--- config.mk ---
export PLATFORM = ihp-sg13g2
export DESIGN_NAME = display_pack
export DESIGN_NICKNAME = d
export VERILOG_FILES = /design/src/rtl/display_pack.sv
export SDC_FILE = /design/constraint.sdc
export NUM_CORES = 1
export LEC_CHECK = 0
export BUFFER_PORTS_ARGS = -buffer_cell sg13g2_buf_2
export CAP_MARGIN = 10
export CORE_UTILIZATION = 60
export CTS_CLUSTER_DIAMETER = 40
export DETAILED_ROUTE_END_ITERATION = 10
export MAX_ROUTING_LAYER = Metal4
export PLACE_DENSITY = 0.95
export SLEW_MARGIN = 20
export SYNTH_ARGS = -nofsm -noshare
export SYNTH_HDL_FRONTEND = slang
export SYNTH_SLANG_ARGS = --single-unit
--- constraint.sdc ---
create_clock -name clk_i -period 2.2 [get_ports clk_i]
set_input_delay 0.44 -clock clk_i [delete_from_list [all_inputs] [get_ports clk_i]]
set_output_delay 0.44 -clock clk_i [all_outputs]
set_load 0.005 [all_outputs]
--- src/rtl/display_pack.sv ---
// Nibble-write front end for the seven-segment display path.
// Producers write 4-bit digit codes into a shadow word, either at an explicit digit index or
// at the next sequential index. A commit copies the whole shadow word to dig_o in one step, so
// the display scanner never sees a partly written value.
module display_pack #(
    parameter logic [31:0] RESET_DIG = 32'h0000_0000
) (
    input  logic        clk_i,
    input  logic        rst_i,
    input  logic        wr_valid_i,
    output logic        wr_ready_o,
    input  logic        wr_seq_i,
    input  logic [2:0]  wr_num_i,
    input  logic [3:0]  wr_code_i,
    input  logic        commit_i,
    input  logic        clear_i,
    output logic [31:0] dig_o,
    output logic        dig_upd_o,
    output logic [2:0]  ptr_o
);

    typedef enum logic [1:0] {
        StIdle,
        StDirty,
        StCommit
    } state_e;

    state_e      state_q;
    logic [31:0] shadow_q;
    logic [31:0] dig_q;
    logic [2:0]  ptr_q;
    logic        wr_ready_q;
    logic        dig_upd_q;

    logic        wr_accept;
    logic [2:0]  wr_idx;
    logic [31:0] shadow_wr;
    logic        seq_accept;
    logic        auto_commit;
    logic        becomes_dirty;
    logic        go_commit;
    logic [31:0] shadow_d;
    logic [2:0]  ptr_d;

    // Decode this cycle's write/clear/commit request into shadow, pointer and commit intent.
    always_comb begin
        wr_accept  = wr_valid_i & wr_ready_q;
        wr_idx     = wr_seq_i ? ptr_q : wr_num_i;
        seq_accept = wr_accept & wr_seq_i;

        // Replace only the addressed nibble.
        shadow_wr = shadow_q;
        for (int i = 0; i < 8; i++) begin
            if (3'(i) == wr_idx) begin
                shadow_wr[4*i +: 4] = wr_code_i;
            end
        end

        // A clear wins over a write issued in the same cycle.
        if (clear_i) begin
            shadow_d = RESET_DIG;
            ptr_d    = 3'd0;
        end else if (wr_accept) begin
            shadow_d = shadow_wr;
            ptr_d    = seq_accept ? ptr_q + 3'd1 : ptr_q;
        end else begin
            shadow_d = shadow_q;
            ptr_d    = ptr_q;
        end

        // The eighth sequential nibble commits on its own; a clear cancels that write.
        auto_commit   = seq_accept & (ptr_q == 3'd7) & ~clear_i;
        becomes_dirty = (state_q == StDirty) | wr_accept | clear_i;
        // A commit with nothing pending (idle, no write, no clear) is dropped.
        go_commit     = becomes_dirty & (commit_i | auto_commit);
    end

    // Control FSM with registered outputs; reset discards pending data without an update pulse.
    always_ff @(posedge clk_i) begin
        if (rst_i) begin
            state_q    <= StIdle;
            shadow_q   <= RESET_DIG;
            dig_q      <= RESET_DIG;
            ptr_q      <= 3'd0;
            wr_ready_q <= 1'b1;
            dig_upd_q  <= 1'b0;
        end else begin
            unique case (state_q)
                StIdle, StDirty: begin
                    shadow_q  <= shadow_d;
                    ptr_q     <= ptr_d;
                    dig_upd_q <= 1'b0;
                    if (go_commit) begin
                        state_q    <= StCommit;
                        wr_ready_q <= 1'b0;
                    end else if (becomes_dirty) begin
                        state_q    <= StDirty;
                        wr_ready_q <= 1'b1;
                    end else begin
                        state_q    <= StIdle;
                        wr_ready_q <= 1'b1;
                    end
                end
                StCommit: begin
                    // Requests seen here are ignored; writes are held off by wr_ready_o.
                    dig_q      <= shadow_q;
                    dig_upd_q  <= 1'b1;
                    wr_ready_q <= 1'b1;
                    state_q    <= StIdle;
                end
                default: begin
                    state_q    <= StIdle;
                    wr_ready_q <= 1'b1;
                    dig_upd_q  <= 1'b0;
                end
            endcase
        end
    end

    assign wr_ready_o = wr_ready_q;
    assign dig_o      = dig_q;
    assign dig_upd_o  = dig_upd_q;
    assign ptr_o      = ptr_q;

endmodule

; Word-level counts from Yosys, hierarchy flattened
; Cells that the tools add are included.
[word_totals]
regBits = 71
input_bits = 13
output_inout_bits = 37
[classes]
n_addsub = 1
eq_ne = 10
mux = 18
bitwise = 10
n_reduce_logical = 24
[ops]
columns = op, count
row1 = two-way mux 32 bit, 2
row2 = two-way mux 4 bit, 8
row3 = AND reduction 3 bit, 9
row4 = nonzero test 2 bit, 10
row5 = "== test 3 bit, first input constant", 4
row6 = two-way mux 3 bit, 4
row7 = "== test 2 x 3 -> 1 bit, first input constant", 2
row8 = bitwise AND 1 bit, 5
row9 = OR reduction 2 bit, 2
row10 = "adder 3 x 1 -> 3 bit, second input constant", 1
row11 = "== test 1 x 3 -> 1 bit, first input constant", 1
row12 = "== test 3 bit, second input constant", 1
row13 = zero test 3 bit, 1
row14 = two-way mux 1 bit, 3
row15 = OR 1 bit, 3
row16 = OR reduction 3 bit, 1
row17 = "== test 2 x 1 -> 1 bit, second input constant", 1
row18 = "== test 2 bit, second input constant", 1
row19 = zero test 2 bit, 1
row20 = two-way mux 2 bit, 1
row21 = NOT 1 bit, 2

; Logic depth before layout (Yosys ltp)
[depth]
ltp_word = 7
ltp_mapped = 5
mapped_depth_nobuf = 4

; Worst setup path after synthesis
; OpenSTA, ideal clock, no wires.
[synth_timing]
kind = input to register
from = input wr_seq_i
to = register shadow_q[12]
setup_ns = 0.118
t_arrival_ns = 1.020
required_ns = 2.082
path_slack_ns = 1.063
path_stages = 5
path_buffers = 1
cell_sequence = buf_4 nand2b_1 o21ai_1 nand2_2 mux2_1
[synth_via]
elab_chain_len = 4
[synth_lines]
columns = item, line
row1 = "start, declared", 12  ; input logic wr_seq_i,
row2 = two-way mux 3 bit, 48  ; wr_idx = wr_seq_i ? ptr_q : wr_num_i;
row3 = == test 2 x 3 -> 1 bit, 54  ; if (3'(i) == wr_idx) begin
row4 = nonzero test 2 bit (no line), -
row5 = AND reduction 3 bit (no line), -
row6 = "end signal, assigned", 90  ; shadow_q <= shadow_d;
row7 = "end, declared", 29  ; logic [31:0] shadow_q;
; Every way passes these cells.
; A chain may end at the register's enable or synchronous reset.

; Final worst setup path
[layout_timing]
from = register state_q[1]
to = register dig_q[14], in the netlist dig_o[14]
[layout_via]
elab_chain_len = 1
[layout_lines]
columns = item, line
row1 = "start, declared", 28  ; state_e state_q;
row2 = "start signal, assigned", 81  ; state_q <= StIdle;
row3 = "start signal, assigned", 94  ; state_q <= StCommit;
row4 = "start signal, assigned", 97  ; state_q <= StDirty;
row5 = == test 2 bit, 88  ; unique case (state_q)
row6 = "end signal, assigned", 106  ; dig_q <= shadow_q;
row7 = "end, declared", 30  ; logic [31:0] dig_q;
; Every way passes these cells.

==> impl_metrics.env <==
export IMPL_n_tap_cell=0
export IMPL_numCtsBuffers=17
export IMPL_p_sw_mw=0.4183
export IMPL_cts_root_buf="buf_4"
export IMPL_dpl_cell_area_sq_um=6764
export IMPL_worst_pin_slew_ps=318.9
export IMPL_seq_power_share=0.636
export IMPL_yosys_top_cells_area="dfrbpq_1 (60%), mux2_1 (10%), nand2_1 (8.3%)"
export IMPL_path_cells="inv_1 -> nor2_1 -> buf_1 -> buf_1 -> nand2_1 -> a21oi_1"
export IMPL_synth_top_area_share=0.5992
export IMPL_pre_cts_slack_ps=767.8
export IMPL_crit_arrival_ps=1440
export IMPL_ir_worst_vdd_uv=5147
export IMPL_syn_to_final_growth_pct=24.13
export IMPL_cts_setup_buffers=0
export IMPL_clock_latency_ps=330
export IMPL_clk_pin_slew_worst_paths_ps=30
export IMPL_yosys_area_share_simple=0.1985
export IMPL_start_util=0.6273
export IMPL_power_leakage_nw=174.8
export IMPL_final_nets=460
export IMPL_hold_viol=0
export IMPL_dr_first_iter_drc_count=191
export IMPL_via_count=2470
export IMPL_crit_path_frequent_cell="buf_1"
export IMPL_h_tree_depth=4
export IMPL_p_clk_frac=0.327
export IMPL_period_minus_slack_ps=1248
export IMPL_cap_violations=0
export IMPL_slew_headroom=0.8728
export IMPL_grt_max_degree=17
export IMPL_synthCells=307
export IMPL_finalPower_mw=2.765
export IMPL_seq_area_frac_synth=0.5992
export IMPL_hold_class="reg -> reg"
export IMPL_netlist_area_sq_um=5804
export IMPL_cpPeakStageDelay_ps=270
export IMPL_ctsHoldBuffers=0
export IMPL_powerDensity_nw_per_um2=383.7
export IMPL_die_y_microns=133.4
export IMPL_violations="max-fanout violations"
export IMPL_dpl_hpwl_microns=7776
export IMPL_synth_area_mux_share=0.1032
export IMPL_wl_microns=10370
export IMPL_ys_ff_latch=71
export IMPL_gr_usage_all_layers=0.1187
export IMPL_power_internal_mw=2.346
export IMPL_cp_slowest_cell="nor2_1"
export IMPL_drv_fanout=1
export IMPL_drc=0
export IMPL_port_buffers=49
export IMPL_ctsResizeCount=0
export IMPL_ys_warn_count=1
export IMPL_drive_above_1_share=0.1718
export IMPL_coreArea_sq_um=9253
export IMPL_avgSynthCellArea_sq_um=18.91
export IMPL_slew_viol_final=0
export IMPL_layout_common_cells="dfrbpq_1 (71), tiehi (71), nand2_1 (66)"
export IMPL_grt_pass1_vias=2433
export IMPL_vias_per_cell=5.441
export IMPL_skew_ps=10.04
export IMPL_fin_tns_setup_ps=0
export IMPL_grt_pass1_wl_microns=16440
export IMPL_endpoint_kind="flop"
export IMPL_clock_path_buffers=2
export IMPL_synth_compound_area_frac=0.06565
export IMPL_synth_comb_area_leader="simple AND/OR/NAND/NOR gates"
export IMPL_fmax_mhz=801.2
export IMPL_path_max_fanout=8
export IMPL_final_cell_area_sq_um=7205
export IMPL_antenna_left=0
export IMPL_switching_share=0.1513
export IMPL_setup_slack_ps=951.9
export IMPL_die_x_microns=133.4
export IMPL_dr_pass1_iters=4
export IMPL_gp_congestion=0.6475
export IMPL_yosysUniqueCellTypes=24
export IMPL_num_rows=25
export IMPL_synth_largest_area_cell="dfrbpq_1"
export IMPL_rsz0062_at_grt="false"
export IMPL_routedWlPerCell_microns=22.85
export IMPL_design_die_area_sq_um=17780
export IMPL_startpoint="state_q[1]"
export IMPL_grt_remaining_overflow=0
export IMPL_fin_crit_sh=0.5673
export IMPL_antenna_found_initial=0
export IMPL_cts_tree="built"
export IMPL_reg2reg_from="state_q[1]"
export IMPL_crit_type="reg -> reg"
export IMPL_hold_start="shadow_q[17]"
export IMPL_antennaDiodeCount=0
export IMPL_cts_sinks=71
export IMPL_setup_violations=0
export IMPL_power_frac_comb=0.036
export IMPL_pin_count=50
export IMPL_synth_xor_area_frac=0.005002
export IMPL_status="finished with violations"
export IMPL_start_kind="flop"
export IMPL_worstPathRequired_ps=2400
[power by group through the flow]
stage,Sequential [mW],Clock [mW],Combinational (mW)
2_1_floorplan,1.78,0,0.0668
3_3_place_gp,1.78,0,0.0917
3_5_place_dp,1.78,0,0.0955
4_1_cts,1.76,0.921,0.0965
5_1_grt,1.76,0.979,0.112
6_report,1.76,0.905,0.100
[cells by family (layout without fill, tap and decap cells)]
kind of cell | after synthesis | after routing
AOI/OAI and AO/OA | 41 | 41
xor gates and xnor gates | 2 | 2
buffers and inverters | 21 | 98
DFF | 71 | 71
muxes | 33 | 33
other | 1 | 71
and+or+nand+nor | 138 | 138
[path summary, 6_finish.rpt]
| check | to | slack [ps] | cells after the start |
|---|---|---|---|
| worst max-delay path | dig_o[14] | 950 | 6 |
| worst min-delay path | dig_o[17] | 300 | 2 |
| worst max register to register | dig_o[14] | 950 | 6 |
| worst min register to register | dig_o[17] | 300 | 2 |
[sequential cells by signal, summed over array words and instances, names as in the netlist]
signal      count
dig_o          32
dig_upd_o       1
ptr_o           3
shadow_q       32
state_q         2
wr_ready_o      1
[stage by stage]
step / utilization / std cells / hold slack, ps
finish: 0.7786 / 454 / 295.7
global route: 0.7786 / 454 / 264.0
CTS: 0.7786 / 454 / 292.0
detailed placement: 0.7310 / 428 / 285.8
global placement: 0.7310 / 428 / 286.6
floorplan: - / 377 / 269.8
[layout make-up]
class	count	area [sq um]
Clock buffer	17	391.9
Inverter	2	10.89
Timing Repair Buffer	70	598.8
Clock inverter	9	48.99
Fill cell	366	2048
Multi-Input combinational cell	214	2161
Tie cell	71	515.3
Sequential cell	71	3478
[worst max-delay path, delay by kind of cell (launching register included)]
kind	cells	cell delay [ps]
buffers and inverters	3	450
and+or+nand+nor	2	350
DFF	1	230
AOI/OAI and AO/OA	1	80
[cells in the mapped netlist (all sizes together)]
library cell  instances
a21o                  1
a21oi                36
and2                 40
buf                  19
dfrbpq               71
inv                   2
mux2                 33
nand2                74
nand2b                3
nand3                 3
nand3b                3
nor2                  7
nor2b                 2
nor3                  5
o21ai                 4
or2                   1
tiehi                 1
xor2                  2
[metal layers]
layer | share of wire | routed length, microns | vias to the layer above | global-route usage
Metal2 | 0.60 | 6214 | 1120 | 0.2452
Metal4 | 0.029 | 304 | 0 | 0.002383
Metal5 | 0 | 0 | - | -
Metal1 | - | - | 1279 | -
Metal3 | 0.37 | 3855 | 71 | 0.1111
No activity file was read; power rests on OpenSTA's default activity.
